### src/rtl/obj_scan_unit_if.sv
// obj_scan_unit_if
// Bundles the two neighbour links of the object scan unit:
//   - lookup link: the scan unit pulses startrow/step toward the OAM lookup
//     stage and receives the attributes of the entry currently addressed.
//   - visible-object link: the scan unit presents the head of its visible
//     FIFO (vis_valid/vis_index/vis_dy) and the consumer removes it with vis_pop.
// Modports:
//   master : the scan unit side (drives startrow, step, vis_*; reads attributes, vis_pop)
//   slave  : the lookup stage / consumer side
interface obj_scan_unit_if;
  logic       startrow;
  logic       step;
  logic [7:0] objy;
  logic [7:0] vsize;
  logic       rotation;
  logic       dblsize;
  logic [1:0] objmode;
  logic       vis_valid;
  logic [6:0] vis_index;
  logic [6:0] vis_dy;
  logic       vis_pop;

  modport master (
    output startrow, step, vis_valid, vis_index, vis_dy,
    input  objy, vsize, rotation, dblsize, objmode, vis_pop
  );

  modport slave (
    input  startrow, step, vis_valid, vis_index, vis_dy,
    output objy, vsize, rotation, dblsize, objmode, vis_pop
  );
endinterface

### src/rtl/obj_scan_unit.sv
// obj_scan_unit
// Walks all NOBJ OAM entries once per scanline, decides which objects
// intersect the latched row, and queues {index, dy} of each visible object
// in ascending index order into a DEPTH-entry FIFO for the renderer.
// Each entry occupies two 32-bit lookup words, hence two step pulses per entry.
// Ports:
//   clock, reset   : system clock, synchronous active-high reset
//   linestart      : one-cycle pulse starting (or restarting) a scan
//   row            : scanline number, captured on linestart
//   scan_done      : last entry evaluated, held until next linestart
//   busy           : scan in progress (not IDLE / DONE)
//   bus (master)   : lookup link (startrow, step, attributes) and
//                    visible-object FIFO head (vis_valid, vis_index, vis_dy, vis_pop)
//
// state  | meaning
// -------+-------------------------------------------------------------
// IDLE   | after reset, waiting for linestart
// START  | startrow pulse to the lookup stage, entry counter at 0
// WAIT   | ATTR_WAIT cycles for lookup attributes to settle
// EVAL   | visibility test of current entry, push if visible (may stall)
// STEP_A | first step pulse (first word of next entry)
// STEP_B | second step pulse, entry counter advances
// DONE   | all entries evaluated, scan_done held high
module obj_scan_unit #(
  parameter int NOBJ      = 128,
  parameter int DEPTH     = 16,
  parameter int ATTR_WAIT = 1
) (
  input  logic       clock,
  input  logic       reset,
  input  logic       linestart,
  input  logic [7:0] row,
  output logic       scan_done,
  output logic       busy,
  obj_scan_unit_if.master bus
);

  localparam int AW = $clog2(DEPTH);
  localparam int WW = (ATTR_WAIT > 1) ? $clog2(ATTR_WAIT) : 1;

  typedef enum logic [2:0] {
    IDLE   = 3'd0,
    START  = 3'd1,
    WAIT   = 3'd2,
    EVAL   = 3'd3,
    STEP_A = 3'd4,
    STEP_B = 3'd5,
    DONE   = 3'd6
  } state_t;

  state_t        state;
  state_t        state_nxt;
  logic [7:0]    row_reg;
  logic [6:0]    entry;
  logic [WW-1:0] wait_cnt;

  logic          startrow_q;
  logic          step_q;
  logic          scan_done_q;
  logic          busy_q;

  logic [13:0]   mem [DEPTH];
  logic [AW-1:0] wr_ptr;
  logic [AW-1:0] rd_ptr;
  logic [AW:0]   count;

  logic [8:0]    height;
  logic [7:0]    dy;
  logic          visible;
  logic          full;
  logic          not_empty;
  logic          pop_ok;
  logic          stall;
  logic          push;
  logic          last_entry;
  logic [13:0]   head;

  // Affine objects with the double-size flag cover twice their nominal
  // height; a non-affine object with that flag set is disabled instead.
  always_comb begin
    height = (bus.rotation && bus.dblsize) ? {bus.vsize, 1'b0} : {1'b0, bus.vsize};
  end

  // Modulo-256 difference lets objects wrapping past row 255 hit low rows.
  assign dy         = row_reg - bus.objy;
  assign visible    = ({1'b0, dy} < height)
                      && !(!bus.rotation && bus.dblsize)
                      && (bus.objmode != 2'd3);

  assign full       = (count == (AW+1)'(DEPTH));
  assign not_empty  = (count != '0);
  assign pop_ok     = bus.vis_pop && not_empty && !linestart;
  // A simultaneous pop frees the slot the push needs, so only a full FIFO
  // without a pop holds the scan.
  assign stall      = (state == EVAL) && visible && full && !bus.vis_pop;
  assign push       = (state == EVAL) && visible && !stall && !linestart;
  assign last_entry = (entry == 7'(NOBJ - 1));

  always_comb begin
    state_nxt = state;
    if (linestart) begin
      state_nxt = START;
    end else begin
      case (state)
        START:   state_nxt = WAIT;
        WAIT:    if (wait_cnt == '0) state_nxt = EVAL;
        EVAL:    if (!stall) state_nxt = last_entry ? DONE : STEP_A;
        STEP_A:  state_nxt = STEP_B;
        STEP_B:  state_nxt = WAIT;
        default: state_nxt = state;
      endcase
    end
  end

  always_ff @(posedge clock) begin
    if (reset) begin
      state       <= IDLE;
      row_reg     <= '0;
      entry       <= '0;
      wait_cnt    <= '0;
      startrow_q  <= 1'b0;
      step_q      <= 1'b0;
      scan_done_q <= 1'b0;
      busy_q      <= 1'b0;
      wr_ptr      <= '0;
      rd_ptr      <= '0;
      count       <= '0;
    end else begin
      state <= state_nxt;

      // Outputs are decoded from the next state so they line up with it.
      startrow_q  <= (state_nxt == START);
      step_q      <= (state_nxt == STEP_A) || (state_nxt == STEP_B);
      scan_done_q <= (state_nxt == DONE);
      busy_q      <= (state_nxt != IDLE) && (state_nxt != DONE);

      if (state == START || state == STEP_B) begin
        wait_cnt <= WW'(ATTR_WAIT - 1);
      end else if (state == WAIT && wait_cnt != '0) begin
        wait_cnt <= wait_cnt - 1'b1;
      end

      if (state == STEP_B) begin
        entry <= entry + 7'd1;
      end

      if (push) begin
        wr_ptr <= wr_ptr + 1'b1;
      end
      if (pop_ok) begin
        rd_ptr <= rd_ptr + 1'b1;
      end
      case ({push, pop_ok})
        2'b10:   count <= count + 1'b1;
        2'b01:   count <= count - 1'b1;
        default: count <= count;
      endcase

      // A new line discards whatever the previous scan left queued.
      if (linestart) begin
        row_reg <= row;
        entry   <= '0;
        wr_ptr  <= '0;
        rd_ptr  <= '0;
        count   <= '0;
      end
    end
  end

  always_ff @(posedge clock) begin
    if (push) begin
      mem[wr_ptr] <= {entry, dy[6:0]};
    end
  end

  assign head = mem[rd_ptr];

  assign bus.startrow  = startrow_q;
  assign bus.step      = step_q;
  assign bus.vis_valid = not_empty;
  // Head fields read as zero when empty so stale RAM never leaks out.
  assign bus.vis_index = not_empty ? head[13:7] : 7'd0;
  assign bus.vis_dy    = not_empty ? head[6:0]  : 7'd0;
  assign scan_done     = scan_done_q;
  assign busy          = busy_q;

endmodule

### src/flat_wrapper.sv
// flat-port wrapper written by rule: the top's interface ports become plain ports
module obj_scan_unit_flat 
#(
  parameter int NOBJ      = 128,
  parameter int DEPTH     = 16,
  parameter int ATTR_WAIT = 1
)
  (clock, reset, linestart, row, scan_done, busy, bus_startrow, bus_step, bus_vis_valid, bus_vis_index, bus_vis_dy, bus_objy, bus_vsize, bus_rotation, bus_dblsize, bus_objmode, bus_vis_pop);
  obj_scan_unit_if bus_i ();
  input  logic clock;
  input  logic reset;
  input  logic linestart;
  input  logic [7:0] row;
  output logic scan_done;
  output logic busy;
  output wire logic [$bits(bus_i.startrow)-1:0] bus_startrow;
  output wire logic [$bits(bus_i.step)-1:0] bus_step;
  output wire logic [$bits(bus_i.vis_valid)-1:0] bus_vis_valid;
  output wire logic [$bits(bus_i.vis_index)-1:0] bus_vis_index;
  output wire logic [$bits(bus_i.vis_dy)-1:0] bus_vis_dy;
  input wire logic [$bits(bus_i.objy)-1:0] bus_objy;
  input wire logic [$bits(bus_i.vsize)-1:0] bus_vsize;
  input wire logic [$bits(bus_i.rotation)-1:0] bus_rotation;
  input wire logic [$bits(bus_i.dblsize)-1:0] bus_dblsize;
  input wire logic [$bits(bus_i.objmode)-1:0] bus_objmode;
  input wire logic [$bits(bus_i.vis_pop)-1:0] bus_vis_pop;
  assign bus_startrow = bus_i.startrow;
  assign bus_step = bus_i.step;
  assign bus_vis_valid = bus_i.vis_valid;
  assign bus_vis_index = bus_i.vis_index;
  assign bus_vis_dy = bus_i.vis_dy;
  assign bus_i.objy = bus_objy;
  assign bus_i.vsize = bus_vsize;
  assign bus_i.rotation = bus_rotation;
  assign bus_i.dblsize = bus_dblsize;
  assign bus_i.objmode = bus_objmode;
  assign bus_i.vis_pop = bus_vis_pop;
  obj_scan_unit #(.NOBJ(NOBJ), .DEPTH(DEPTH), .ATTR_WAIT(ATTR_WAIT)) u_core (.clock(clock), .reset(reset), .linestart(linestart), .row(row), .scan_done(scan_done), .busy(busy), .bus(bus_i));
endmodule
### config.mk
export PLATFORM = ihp-sg13g2
export DESIGN_NAME = obj_scan_unit_flat
export DESIGN_NICKNAME = d
export VERILOG_FILES = /design/src/rtl/obj_scan_unit_if.sv /design/src/rtl/obj_scan_unit.sv /design/src/flat_wrapper.sv
export SDC_FILE = /design/constraint.sdc
export NUM_CORES = 1
export LEC_CHECK = 0
export BUFFER_PORTS_ARGS = -buffer_cell sg13g2_buf_2
export CELL_PAD_IN_SITES_DETAIL_PLACEMENT = 2
export CELL_PAD_IN_SITES_GLOBAL_PLACEMENT = 2
export CORE_MARGIN = 30
export CORE_UTILIZATION = 46
export CTS_BUF_LIST = sg13g2_buf_16
export CTS_CLUSTER_SIZE = 8
export DETAILED_ROUTE_END_ITERATION = 8
export MAX_ROUTING_LAYER = Metal4
export PLACE_DENSITY = 0.82
export SYNTH_ARGS = -nofsm -noshare
export SYNTH_HDL_FRONTEND = slang
export SYNTH_SLANG_ARGS = --single-unit
export TNS_END_PERCENT = 100
### constraint.sdc
create_clock -name clock -period 3.4 [get_ports clock]
set_input_delay 0 -clock clock [delete_from_list [all_inputs] [get_ports clock]]
set_output_delay 0 -clock clock [all_outputs]
set_load 0.005 [all_outputs]
==> results of run 1 <==
per-layer routing:
metal | global-route usage (%) | vias to the layer above
Metal1 | - | 4545
Metal2 | 21.2 | 4236
Metal3 | 11.7 | 96
Metal4 | 0.177 | 0
Metal5 | - | -
worst max-delay path, cell delays in order, from the launching register on:
cell	delay, ns
sg13g2_dfrbpq_1	0.20
sg13g2_nor2b_1	0.10
sg13g2_a21oi_1	0.18
sg13g2_a221oi_1	0.22
sg13g2_or3_1	0.20
sg13g2_a221oi_1	0.28
sg13g2_xnor2_1	0.22
sg13g2_a21o_1	0.25
sg13g2_nand2_1	0.15
sg13g2_a21oi_2	0.21
sg13g2_buf_1	0.22
sg13g2_nand3_1	0.29
sg13g2_buf_1	0.24
sg13g2_mux2_1	0.18
power groups by stage:
stage	registers, uW	logic, uW	clock network [uW]
floorplan	4270	212	0
finish	4250	308	3100
CTS	4250	300	3120
global route	4250	342	3230
detailed placement	4280	291	0
global placement	4280	283	0
final cells by class:
cell class	instances	area share [%]
Inverter	13	0.244
Tie cell	264	6.62
Sequential cell	264	44.7
Timing Repair Buffer	175	5.07
Multi-Input combinational cell	659	35.7
Clock buffer	49	7.68
synthesized netlist by cell type, drive strengths merged (2+ instances only):
library cell  count
dfrbpq          264
a221oi           11
o21ai            11
nor2b            27
xnor2            17
inv              13
xor2             15
mux2            236
and3              2
nand4            13
mux4             66
nand3            32
and2             15
nand2b           24
nand3b            6
or3               6
or4               3
nor4             13
buf             113
nor3             22
nand2            36
a21oi            37
nor2             42
a21o             12
a22oi             5
or2               7
per-stage QoR:
stage / util [%] / instance area, sq um / hold slack, ns
final: 54.5 / 29000 / 0.158
after global routing: 54.5 / 29000 / 0.163
after detailed placement: 50.0 / 26600 / 0.183
after floorplan: - / 26400 / 0.103
after CTS: 54.5 / 28900 / 0.146
after global placement: 50.0 / 26600 / 0.175
layout by cell type (no fill, tap or decap), types with 3 or more instances in the layout:
| cell type | count |
|---|---|
| sg13g2_dlygate4sd3_1 | 10 |
| sg13g2_or3_1 | 6 |
| sg13g2_a21oi_1 | 36 |
| sg13g2_buf_2 | 55 |
| sg13g2_a221oi_1 | 11 |
| sg13g2_or2_1 | 7 |
| sg13g2_nor2b_1 | 27 |
| sg13g2_inv_1 | 13 |
| sg13g2_nor3_1 | 20 |
| sg13g2_xnor2_1 | 17 |
| sg13g2_and2_1 | 15 |
| sg13g2_nand3_1 | 32 |
| sg13g2_buf_16 | 49 |
| sg13g2_a22oi_1 | 5 |
| sg13g2_tiehi | 264 |
| sg13g2_or4_1 | 3 |
| sg13g2_mux4_1 | 66 |
| sg13g2_nor4_1 | 11 |
| sg13g2_buf_1 | 109 |
| sg13g2_xor2_1 | 15 |
| sg13g2_o21ai_1 | 11 |
| sg13g2_mux2_1 | 236 |
| sg13g2_a21o_1 | 12 |
| sg13g2_nor2_1 | 42 |
| sg13g2_nand2b_1 | 24 |
| sg13g2_nand2_1 | 36 |
| sg13g2_nand4_1 | 13 |
| sg13g2_nand3b_1 | 6 |
| sg13g2_dfrbpq_1 | 264 |
cell families (layout without fill, tap and decap cells):
group	Yosys count	after routing	share of synthesized area [%]
AND/OR/NAND/NOR	249	249	9.27
buffers and inverters	126	237	5.10
other	1	264	0.0296
multiplexers	302	302	27.7
AO/OA/AOI/OAI	76	76	3.29
flip-flops	264	264	52.7
XOR/XNOR	32	32	1.89
worst paths after layout:
check	end	slack, ns	cells after the start
setup / recovery	u_core.mem[9][12]$_DFFE_PP_	0.33	13
hold / removal	u_core.rd_ptr[0]$_SDFFE_PP0P_	0.16	4
setup reg to reg	u_core.mem[9][12]$_DFFE_PP_	0.33	13
hold reg to reg	u_core.wait_cnt$_SDFFE_PP0P_	0.29	2
what timing repair did:
item | CTS | global route
setup buffers | 0 | 1
hold buffers | 10 | 0
endpoints found under the hold margin | 11 | 0
endpoints found under the setup margin | 0 | 3
==> implementation parameters, run 1 <==
Parameter                              Value

Place
  Port buffer count ... 50
  Worst setup slack before clock tree synthesis ... 0.312 ns
  Gp weighted congestion ... 0.608
  Inst Count DP ... 1364
  Post-DP HPWL ... 37300 um

Drt
  # DRC ... 0
  Total routed wirelength ... 52100 um
  Highest metal layer used by the detailed router ... Metal4
  Antenna-violating nets left ... 0
  First-pass iteration count of the detailed router ... 4
  Detail Route Metal3 WL ... 21100 um
  Initial detailed-routing violation count ... 358
  Metal2 WL ... 30100 um
  Wire per inst ... 36.6 um
  Via density per instance ... 6.23
  Via count of the routed design ... 8877
  Routed length on Metal4 ... 913 um

STA
  Worst Setup Slack, final ... 0.330 ns
  Hold violation count in the final report ... 0
  Summed negative setup slack over all endpoints ... 0 ns
  Number of failing setup endpoints in the final timing report ... 0
  Final min period ... 3.07 ns
  FMAX ... 326 MHz
  Remaining max-slew budget at the tightest pin ... 76.9%
  Pins over their fanout limit ... 0
  Part of the cycle the worst path needs ... 90.3%
  Clock skew ... 0.00780 ns
  Worst Tran Pin Value ... 0.579 ns
  Setup repair after global routing missed its margin ... no
  Number of max-slew violations in the final report ... 0

Setup path
  Critical path fanouts, max ... 8
  Critical path origin ... u_core.row_reg[2]$_SDFFE_PP0P_
  Data arrival time at the worst-slack endpoint ... 3.21 ns
  Class of the most critical setup path ... reg2reg
  Worst setup EP type ... flip-flop
  Worst flop-to-flop path startpoint ... u_core.row_reg[2]$_SDFFE_PP0P_
  Req. time, crit path ... 3.54 ns
  Critical Path Source Type ... flip-flop

Die
  Floorplan core area ... 53100 sq um
  Number of standard-cell rows in the floorplan ... 61
  Die Height ... 291 um
  # Taps ... 0
  Die Area ... 84600 sq um
  Top-level port count ... 51
  Initial Utilization ... 46.2%
  Horizontal die dimension ... 291 um

Clock tree
  Sinks on the clock net ... 264
  CTS Buffer Depth ... 3
  Total clock buffers created by CTS ... 42
  Root Buffer ... sg13g2_buf_16
  TritonCTS clock tree ... built
  Cells resized by post-CTS repair ... 0
  Clock transition at path regs ... 0.02 ns
  Clock latency on the worst-skew pair ... 0.27 ns
  H-tree lvl count ... 3

Logic synthesis
  Synthesized netlist cell count ... 1050
  Fraction of the yosys area taken by sequential cells ... 52.7%
  Flip-flop cell with the highest count after synthesis ... sg13g2_dfrbpq_1
  Mapped Area ... 24500 sq um
  Mean cell area of the mapped netlist ... 23.4 sq um
  Cell taking the most area after synthesis ... sg13g2_dfrbpq_1
  Fraction of synthesized cell area taken by the top area cell type ... 52.7%
  Number of register bits inferred by synthesis ... 264
  Top cells by area, synth ... sg13g2_dfrbpq_1 (53%), sg13g2_mux2_1 (17%), sg13g2_mux4_1 (10%), sg13g2_buf_1 (2.1%), sg13g2_a21oi_1 (1.3%)
  Yosys cell types ... 34
  Count of synthesis-stage warnings from yosys ... 1

Finish
  Antenna diodes ... 0
  Sequential cell area ... 12900 sq um
  Area growth from synthesis to layout ... 18.0%
  Final cell count without fillers ... 1424
  Filler cell count in the final layout ... 2970
  Final layout net count ... 1451
  Flip-flop count of the largest register, all copies and words added ... 224
  Share of cells above drive strength 1 ... 7.72%
  Area used by multi-input combinational logic ... 10300 sq um

Power
  Logic gate share of total power ... 4.0%
  Flop pwr share ... 55.5%
  Worst supply voltage drop on vdd ... 3330 uV
  Leakage component of the power ... 1.67 uW
  Switching part of the total ... 15.9%
  Clk network pwr share ... 40.5%
  Sum of internal, switching and leakage power ... 7660 uW
  Power density cells ... 264 nW/um^2
  Internal portion of total power ... 6440 uW
  Reported net switching power ... 1220 uW

Global route
  Number of antenna violations at the first check in global routing ... 0
  Number of global-route vias before repair ... 9961
  GRT overflow ... 0
  Combined global-route utilization of all metal layers ... 11.1%
  First-pass GRT wire length ... 78400 um
  Maximum number of pins on one net before global-route repair ... 9

Min path
  Start point of the worst min-delay path ... linestart
  Worst min-delay path class ... in2reg

Job
  Number of maximum-capacitance constraint violations ... 0

Run status
  Result of the run ... complete, no violations
Power figures use the tool's default switching activity.
==> run 2, diff against run 1 <==
--- a/config.mk
+++ b/config.mk
@@ -5,11 +5,12 @@
 export SDC_FILE = /design/constraint.sdc
 export NUM_CORES = 1
 export LEC_CHECK = 0
+export ABC_AREA = 1
 export BUFFER_PORTS_ARGS = -buffer_cell sg13g2_buf_2
 export CELL_PAD_IN_SITES_DETAIL_PLACEMENT = 2
 export CELL_PAD_IN_SITES_GLOBAL_PLACEMENT = 2
 export CORE_MARGIN = 30
-export CORE_UTILIZATION = 46
+export CORE_UTILIZATION = 41
 export CTS_BUF_LIST = sg13g2_buf_16
 export CTS_CLUSTER_SIZE = 8
 export DETAILED_ROUTE_END_ITERATION = 8
==> run 2 against run 1 <==
Effect of this change:
- clock skew up 0.0020 ns
- critical path depth up 9
- sequential power about the same
- combinational power down 27%
- synthesized area down 2.8%
- sequential share of layout area up 0.79 points
- register-to-register slack better by 0.27 ns
==> implementation parameters, run 2 <==
Parameter                              Value

Run status
  Result of the run ... complete, no violations

Setup path
  Crit-path cells ... inv_1 > nand2_1 > a21oi_2 > nor2b_1 > nor2_1 > xor2_1 > nor2_1 > nor2_1 > nand2_1 > nand3_1 > nand3_1 > nand3_1 > nand3_1 > nand2_1 > nand3_1 > nor2_2 > inv_1 > nor3_2 > nand2_1 > buf_2 > buf_1 > o21ai_1
  Crit path top cell by count ... sg13g2_nand3_1
  Critical path's largest stage delay ... 0.29 ns (about the same)
  Req. time, crit path ... 3.53 ns (about the same)
  R2R setup slack ... 0.60 ns (+0.27 ns)
  Critical path fanouts, max ... 8 (unchanged)
  Critical Path Source Type ... flip-flop
  Worst setup EP type ... flip-flop
  Cell at the slowest stage of the critical path ... sg13g2_xor2_1
  Class of the most critical setup path ... reg2reg
  Data arrival time at the worst-slack endpoint ... 2.93 ns (-0.28 ns)

Die
  Floorplan core area ... 57300 sq um (+7.8%)
  Number of standard-cell rows in the floorplan ... 63 (+3.3%)
  Die Height ... 301 um (+3.5%)
  Die Area ... 90700 sq um (+7.2%)
  # Taps ... 0 (unchanged)
  Horizontal die dimension ... 301 um (+3.5%)
  Initial Utilization ... 41.6% (-4.5 points)
  Top-level port count ... 51 (unchanged)

Logic synthesis
  Most common cell in the netlist ... sg13g2_o21ai_1
  Cell taking the most area after synthesis ... sg13g2_dfrbpq_1
  Share of the synthesized netlist area taken by xor and xnor gates ... 0.730% (-1.2 points)
  Flip-flop cell with the highest count after synthesis ... sg13g2_dfrbpq_1
  Synthesized netlist cell count ... 1544 (+47%)
  Post-synthesis share of cell area spent on and, or, nand and nor gates ... 15.0% (+5.7 points)
  Combinational family with the most area after synthesis ... compound AO/OA/AOI/OAI gates
  Fraction of the yosys area taken by sequential cells ... 54.2% (+1.5 points)
  Yosys cell types ... 31 (-8.8%)
  Number of register bits inferred by synthesis ... 264 (unchanged)
  Top cells by area, synth ... sg13g2_dfrbpq_1 (54%), sg13g2_o21ai_1 (14%), sg13g2_nand2_1 (8.8%), sg13g2_a21oi_1 (5.3%), sg13g2_inv_1 (3.3%)
  Mean cell area of the mapped netlist ... 15.4 sq um (-34%)
  Commonest cells in the netlist ... sg13g2_o21ai_1 (358), sg13g2_nand2_1 (289), sg13g2_dfrbpq_1 (264)
  Portion of netlist area occupied by mux cells ... 0.0761% (-28 points)
  Count of synthesis-stage warnings from yosys ... 1 (unchanged)
  Compound-Gate Fraction of Synth Area ... 21.3% (+18 points)
  Fraction of synthesized cell area taken by the top area cell type ... 54.2% (+1.5 points)
  Mapped Area ... 23800 sq um (-2.8%)

Global route
  GRT overflow ... 0 (unchanged)
  Number of global-route vias before repair ... 12323 (+24%)
  Maximum number of pins on one net before global-route repair ... 9 (unchanged)
  Number of antenna violations at the first check in global routing ... 0 (unchanged)
  Combined global-route utilization of all metal layers ... 11.4% (+0.38 points)
  First-pass GRT wire length ... 88500 um (+13%)

STA
  Clock skew ... 0.00981 ns (+0.00201 ns)
  Worst Tran Pin Value ... 0.392 ns (-0.187 ns)
  Remaining max-slew budget at the tightest pin ... 84.4% (+7.5 points)
  Hold violation count in the final report ... 0 (unchanged)
  Number of failing setup endpoints in the final timing report ... 0 (unchanged)
  Part of the cycle the worst path needs ... 82.4% (-7.8 points)
  Final min period ... 2.80 ns (-0.267 ns)
  Tightest hold margin ... 0.0456 ns (-0.113 ns)
  Pins over their fanout limit ... 0 (unchanged)
  FMAX ... 357 MHz (+9.5%)
  Number of max-slew violations in the final report ... 0 (unchanged)
  Summed negative setup slack over all endpoints ... 0 ns (unchanged)
  Setup repair after global routing missed its margin ... no

Power
  Leakage component of the power ... 1.90 uW (+13%)
  Power density cells ... 266 nW/um^2 (+0.40%)
  Worst supply voltage drop on vdd ... 8390 uV (+150%)

Drt
  Total routed wirelength ... 57100 um (+9.6%)
  Highest metal layer used by the detailed router ... Metal4
  Via count of the routed design ... 11140 (+25%)
  Antenna-violating nets left ... 0 (unchanged)
  Detail Route Metal3 WL ... 24500 um (+16%)
  Via density per instance ... 5.72 (-8.2%)
  Routed length on Metal4 ... 522 um (-43%)
  First-pass iteration count of the detailed router ... 4 (unchanged)
  Initial detailed-routing violation count ... 492 (+37%)
  Metal2 WL ... 32100 um (+6.6%)
  # DRC ... 0 (unchanged)
  Wire per inst ... 29.3 um (-20%)

Finish
  Antenna diodes ... 0 (unchanged)
  Final layout net count ... 1973 (+36%)
  Share of the core filled with cells in the final layout ... 49.7% (-4.8 points)
  Share of cells above drive strength 1 ... 6.22% (-1.5 points)
  Commonest cells after routing, fill and taps aside ... sg13g2_o21ai_1 (358), sg13g2_nand2_1 (289), sg13g2_dfrbpq_1 (264), sg13g2_tiehi (264), sg13g2_buf_1 (148)
  Area growth from synthesis to layout ... 19.3%
  Filler cell count in the final layout ... 3688 (+24%)
  Most common cell after layout, fill and taps aside ... sg13g2_o21ai_1
  Flip-flop count of the largest register, all copies and words added ... 224 (unchanged)

Job
  Number of maximum-capacitance constraint violations ... 0 (unchanged)

Clock tree
  H-tree lvl count ... 3 (unchanged)
  Sinks on the clock net ... 264 (unchanged)
  Root Buffer ... sg13g2_buf_16
  Clock latency on the worst-skew pair ... 0.27 ns (about the same)
  Clock transition at path regs ... 0.02 ns (about the same)
  CTS Buffer Depth ... 3 (unchanged)
  Number of buffers inserted by post-CTS setup repair ... 0 (unchanged)
  Total clock buffers created by CTS ... 42 (unchanged)
  TritonCTS clock tree ... built

Place
  Post-DP HPWL ... 42900 um (+15%)
  Gp weighted congestion ... 0.622 (+2.4%)
  Port buffer count ... 50 (unchanged)

Min path
  Worst min-delay path class ... in2reg
==> run 2: changes by cell type after synthesis, sizes merged, moves of 13 or more <==
cell   change
nand2    +259
mux2     -235
a21o      +24
inv      +134
nor2b     -22
mux4      -66
xor2      -13
o21ai    +347
nand3     +23
a21oi    +105
==> run 2: repair_timing <==
| item | 4_1_cts | 5_1_grt |
|---|---|---|
| hold buffers | 9 | 0 |
| endpoints found under the setup margin | 0 | 0 |
| endpoints found under the hold margin | 13 | 0 |
| resized for setup | 0 | 0 |
==> run 2: critical path: cells and delay by family (launching register included) <==
kind	cells	cell delay (ns)
AOI/OAI and AO/OA	2	0.22
xor gates and xnor gates	1	0.29
buffers and inverters	4	0.54
DFF	1	0.19
and+or+nand+nor	15	1.44
==> run 2: report_power, final <==
part	internal (uW)	switching, uW
registers	4220	7.39
clock network	2090	1010
logic	63.0	162
==> run 2: cell type report <==
cell class / instances / area (sq um) / share of cell area (%)
timing repair buffer: 212 / 1730 / 6.07
multi-input combinational: 1010 / 8850 / 31.1
tie: 264 / 1920 / 6.74
sequential: 264 / 12900 / 45.5
inverter: 147 / 804 / 2.83
clock buffer: 49 / 2220 / 7.81
==> run 2: logic make-up (layout without fill, tap and decap cells) <==
group,Yosys count,in the layout
and+or+nand+nor,456,456
xor gates and xnor gates,12,12
DFF,264,264
muxes,1,1
buffers and inverters,269,408
AOI/OAI and AO/OA,541,541
other,1,264
==> run 2: metrics by stage <==
step | power (uW) | instances | worst slack (ns) | area (sq um)
after CTS | 7570 | 1946 | 0.565 | 28400
final | 7550 | 1946 | 0.597 | 28400
after floorplan | 4410 | 1807 | 1.45 | 25800
after detailed placement | 4470 | 1888 | 0.650 | 26100
after global routing | 7720 | 1946 | 0.271 | 28400
after global placement | 4470 | 1888 | 0.763 | 26100
==> run 2: final timing paths <==
| path | end | startpoint | cells after the start |
|---|---|---|---|
| setup / recovery | u_core.mem[2][13]$_DFFE_PP_ | u_core.row_reg[0]$_SDFFE_PP0P_ | 22 |
| hold / removal | u_core.state[2]$_SDFF_PP0_ | linestart | 4 |
| setup reg to reg | u_core.mem[2][13]$_DFFE_PP_ | u_core.row_reg[0]$_SDFFE_PP0P_ | 22 |
| hold reg to reg | u_core.mem[14][5]$_DFFE_PP_ | u_core.mem[14][5]$_DFFE_PP_ | 2 |
==> run 2: metal layers <==
metal	GRT usage, %	up-vias
Metal5	-	-
Metal1	-	5848
Metal3	12.8	68
Metal4	0	0
Metal2	21.1	5224
==> run 3, diff against run 2 <==
--- a/config.mk
+++ b/config.mk
@@ -5,12 +5,12 @@
 export SDC_FILE = /design/constraint.sdc
 export NUM_CORES = 1
 export LEC_CHECK = 0
-export ABC_AREA = 1
+export ABC_AREA = 0
 export BUFFER_PORTS_ARGS = -buffer_cell sg13g2_buf_2
 export CELL_PAD_IN_SITES_DETAIL_PLACEMENT = 2
 export CELL_PAD_IN_SITES_GLOBAL_PLACEMENT = 2
 export CORE_MARGIN = 30
-export CORE_UTILIZATION = 41
+export CORE_UTILIZATION = 46
 export CTS_BUF_LIST = sg13g2_buf_16
 export CTS_CLUSTER_SIZE = 8
 export DETAILED_ROUTE_END_ITERATION = 8
==> constraint.sdc (replaced) <==
create_clock -name clock -period 2.9 [get_ports clock]
set_input_delay 0 -clock clock [delete_from_list [all_inputs] [get_ports clock]]
set_output_delay 0 -clock clock [all_outputs]
set_load 0.005 [all_outputs]
==> run 3 against run 2 <==
Effect of this change:
- clock skew down 0.0022 ns
- utilization up 5.4 points
- power is 19% higher
- largest cell class unchanged
==> implementation parameters, run 3 (synthesis results as in run 1) <==
Parameter                              Value

Finish
  Filler cell count in the final layout ... 2914 (-21%)
  Share of the core filled with cells in the final layout ... 55.1% (+5.4 points)
  Share of cells above drive strength 1 ... 9.33% (+3.1 points)
  Final layout net count ... 1474 (-25%)
  Commonest cells after routing, fill and taps aside ... sg13g2_dfrbpq_1 (264), sg13g2_tiehi (264), sg13g2_mux2_1 (236)
  Antenna diodes ... 0 (unchanged)
  Flip-flop count of the largest register, all copies and words added ... 224 (unchanged)
  Area growth from synthesis to layout ... 19.3% (about the same)

Drt
  Antenna-violating nets left ... 0 (unchanged)
  Total routed wirelength ... 54900 um (-3.9%)
  First-pass iteration count of the detailed router ... 4 (unchanged)
  Initial detailed-routing violation count ... 383 (-22%)
  # DRC ... 0 (unchanged)
  Via density per instance ... 6.30 (+10%)
  Wire per inst ... 37.9 um (+29%)
  Via count of the routed design ... 9118 (-18%)

Global route
  Combined global-route utilization of all metal layers ... 11.3% (-0.16 points)
  Maximum number of pins on one net before global-route repair ... 9 (unchanged)
  Metal3 track demand over resource in global routing ... 12.1% (-0.74 points)
  Top Usage Layer GRT ... Metal2
  Metal4 capacity usage during global routing ... 0.171% (+0.17 points)
  Grt Metal2 use ... 21.4% (+0.23 points)
  GRT overflow ... 0 (unchanged)
  Number of global-route vias before repair ... 10047 (-18%)
  First-pass GRT wire length ... 80500 um (-9.1%)
  Number of antenna violations at the first check in global routing ... 0 (unchanged)

Die
  Die Height ... 291 um (-3.4%)
  Horizontal die dimension ... 291 um (-3.4%)
  # Taps ... 0 (unchanged)
  Number of standard-cell rows in the floorplan ... 61 (-3.2%)
  Die Area ... 84600 sq um (-6.7%)
  Initial Utilization ... 46.2% (+4.5 points)
  Floorplan core area ... 53100 sq um (-7.2%)
  Top-level port count ... 51 (unchanged)

Setup path
  Class of the most critical setup path ... reg2reg
  Worst setup EP type ... flip-flop
  Data arrival time at the worst-slack endpoint ... 2.90 ns (-0.03 ns)
  Critical path fanouts, max ... 8 (unchanged)
  Cell at the slowest stage of the critical path ... sg13g2_a221oi_1
  Crit-path cells ... nor2b_1 > a21o_1 > a221oi_1 > nor3_2 > o21ai_1 > a22oi_1 > or4_1 > a21o_2 > a21oi_2 > buf_2 > buf_1 > nand3_1 > buf_4 > buf_1 > mux2_1
  Req. time, crit path ... 3.04 ns (-0.49 ns)
  Crit path top cell by count ... sg13g2_buf_1
  Critical path's largest stage delay ... 0.30 ns (about the same)
  Critical Path Source Type ... flip-flop

Clock tree
  Sinks on the clock net ... 264 (unchanged)
  Clock transition at path regs ... 0.02 ns (about the same)
  Root Buffer ... sg13g2_buf_16
  TritonCTS clock tree ... built
  H-tree lvl count ... 3 (unchanged)
  CTS Buffer Depth ... 3 (unchanged)
  Total clock buffers created by CTS ... 42 (unchanged)
  Clock latency on the worst-skew pair ... 0.26 ns (about the same)

STA
  Part of the cycle the worst path needs ... 95.0% (+13 points)
  FMAX ... 363 MHz (+1.7%)
  Number of failing setup endpoints in the final timing report ... 0 (unchanged)
  Hold violation count in the final report ... 0 (unchanged)
  Worst Tran Pin Value ... 0.530 ns (+0.138 ns)
  Clock skew ... 0.00762 ns (-0.00219 ns)
  Worst Setup Slack, final ... 0.144 ns (-0.452 ns)
  Number of max-slew violations in the final report ... 0 (unchanged)
  Remaining max-slew budget at the tightest pin ... 78.9% (-5.5 points)
  Pins over their fanout limit ... 0 (unchanged)
  Final min period ... 2.76 ns (-0.0476 ns)

Place
  Gp weighted congestion ... 0.605 (-2.7%)
  Post-DP HPWL ... 38300 um (-11%)
  Port buffer count ... 50 (unchanged)
  Worst setup slack before clock tree synthesis ... -0.00663 ns (-0.656 ns)

Power
  Power density cells ... 307 nW/um^2 (+16%)
  Leakage component of the power ... 1.66 uW (-12%)
  Worst supply voltage drop on vdd ... 6920 uV (-18%)

Min path
  Worst min-delay path class ... in2reg

Job
  Number of maximum-capacitance constraint violations ... 0 (unchanged)

Run status
  Result of the run ... complete, no violations
## run 3: cell types whose count changed in the layout (fill, tap and decap cells not counted), moves of 66 or more
cell,previous run,this run
sg13g2_a21oi_1,140,36
sg13g2_inv_1,145,13
sg13g2_mux2_1,1,236
sg13g2_mux4_1,0,66
sg13g2_nand2_1,289,36
sg13g2_o21ai_1,358,11
## run 3: worst max-delay path, delay by kind of cell (launching register included)
kind,cells,cell delay [ns]
muxes,1,0.18
DFF,1,0.24
and+or+nand+nor,4,0.56
AOI/OAI and AO/OA,6,1.13
buffers and inverters,4,0.51
## run 3: path summary, 6_finish.rpt
check	start	to	slack, ns	cells past startpoint
setup / recovery	u_core.row_reg[0]$_SDFFE_PP0P_	u_core.mem[9][13]$_DFFE_PP_	0.14	15
hold reg to reg	u_core.wait_cnt$_SDFFE_PP0P_	u_core.wait_cnt$_SDFFE_PP0P_	0.31	2
hold / removal	linestart	flip-flop	0.10	4
setup reg to reg	u_core.row_reg[0]$_SDFFE_PP0P_	u_core.mem[9][13]$_DFFE_PP_	0.14	15
## run 3: final cells by class
type / count / area, sq um / area share (%)
Inverter: 13 / 70.8 / 0.242
Sequential cell: 264 / 12900 / 44.2
Tie cell: 264 / 1920 / 6.55
Timing Repair Buffer: 198 / 1770 / 6.05
Multi-Input combinational cell: 659 / 10300 / 35.4
Clock buffer: 49 / 2220 / 7.60
## run 3: per-layer routing
layer | up-vias | wire (um)
Metal5 | - | 0
Metal4 | 0 | 861
Metal3 | 117 | 21900
Metal2 | 4406 | 32100
Metal1 | 4595 | -
## run 3: what timing repair did
| item | in CTS | in global routing |
|---|---|---|
| hold endpoints to repair | 11 | 0 |
| gates resized for setup | 1 | 17 |
| setup endpoints to repair | 15 | 211 |
| hold buffers | 10 | 0 |
| pin swaps | 0 | 8 |
| setup buffers | 1 | 13 |
## run 3: per-stage QoR
step / hold slack, ns / instances / area, sq um / power (uW) / TNS [ns]
4_1_cts: 0.0752 / 1434 / 29100 / 8990 / 0
3_3_place_gp: 0.171 / 1374 / 26600 / 5360 / 0
5_1_grt: 0.0943 / 1447 / 29300 / 9180 / -0.519
2_1_floorplan: 0.103 / 1313 / 26400 / 5260 / 0
3_5_place_dp: 0.185 / 1374 / 26600 / 5370 / -0.0158
6_report: 0.100 / 1447 / 29300 / 8980 / 0
## run 3: report_power, final
group / switching [uW] / internal [uW]
logic: 242 / 132
registers: 13.7 / 4970
clock network: 1170 / 2460
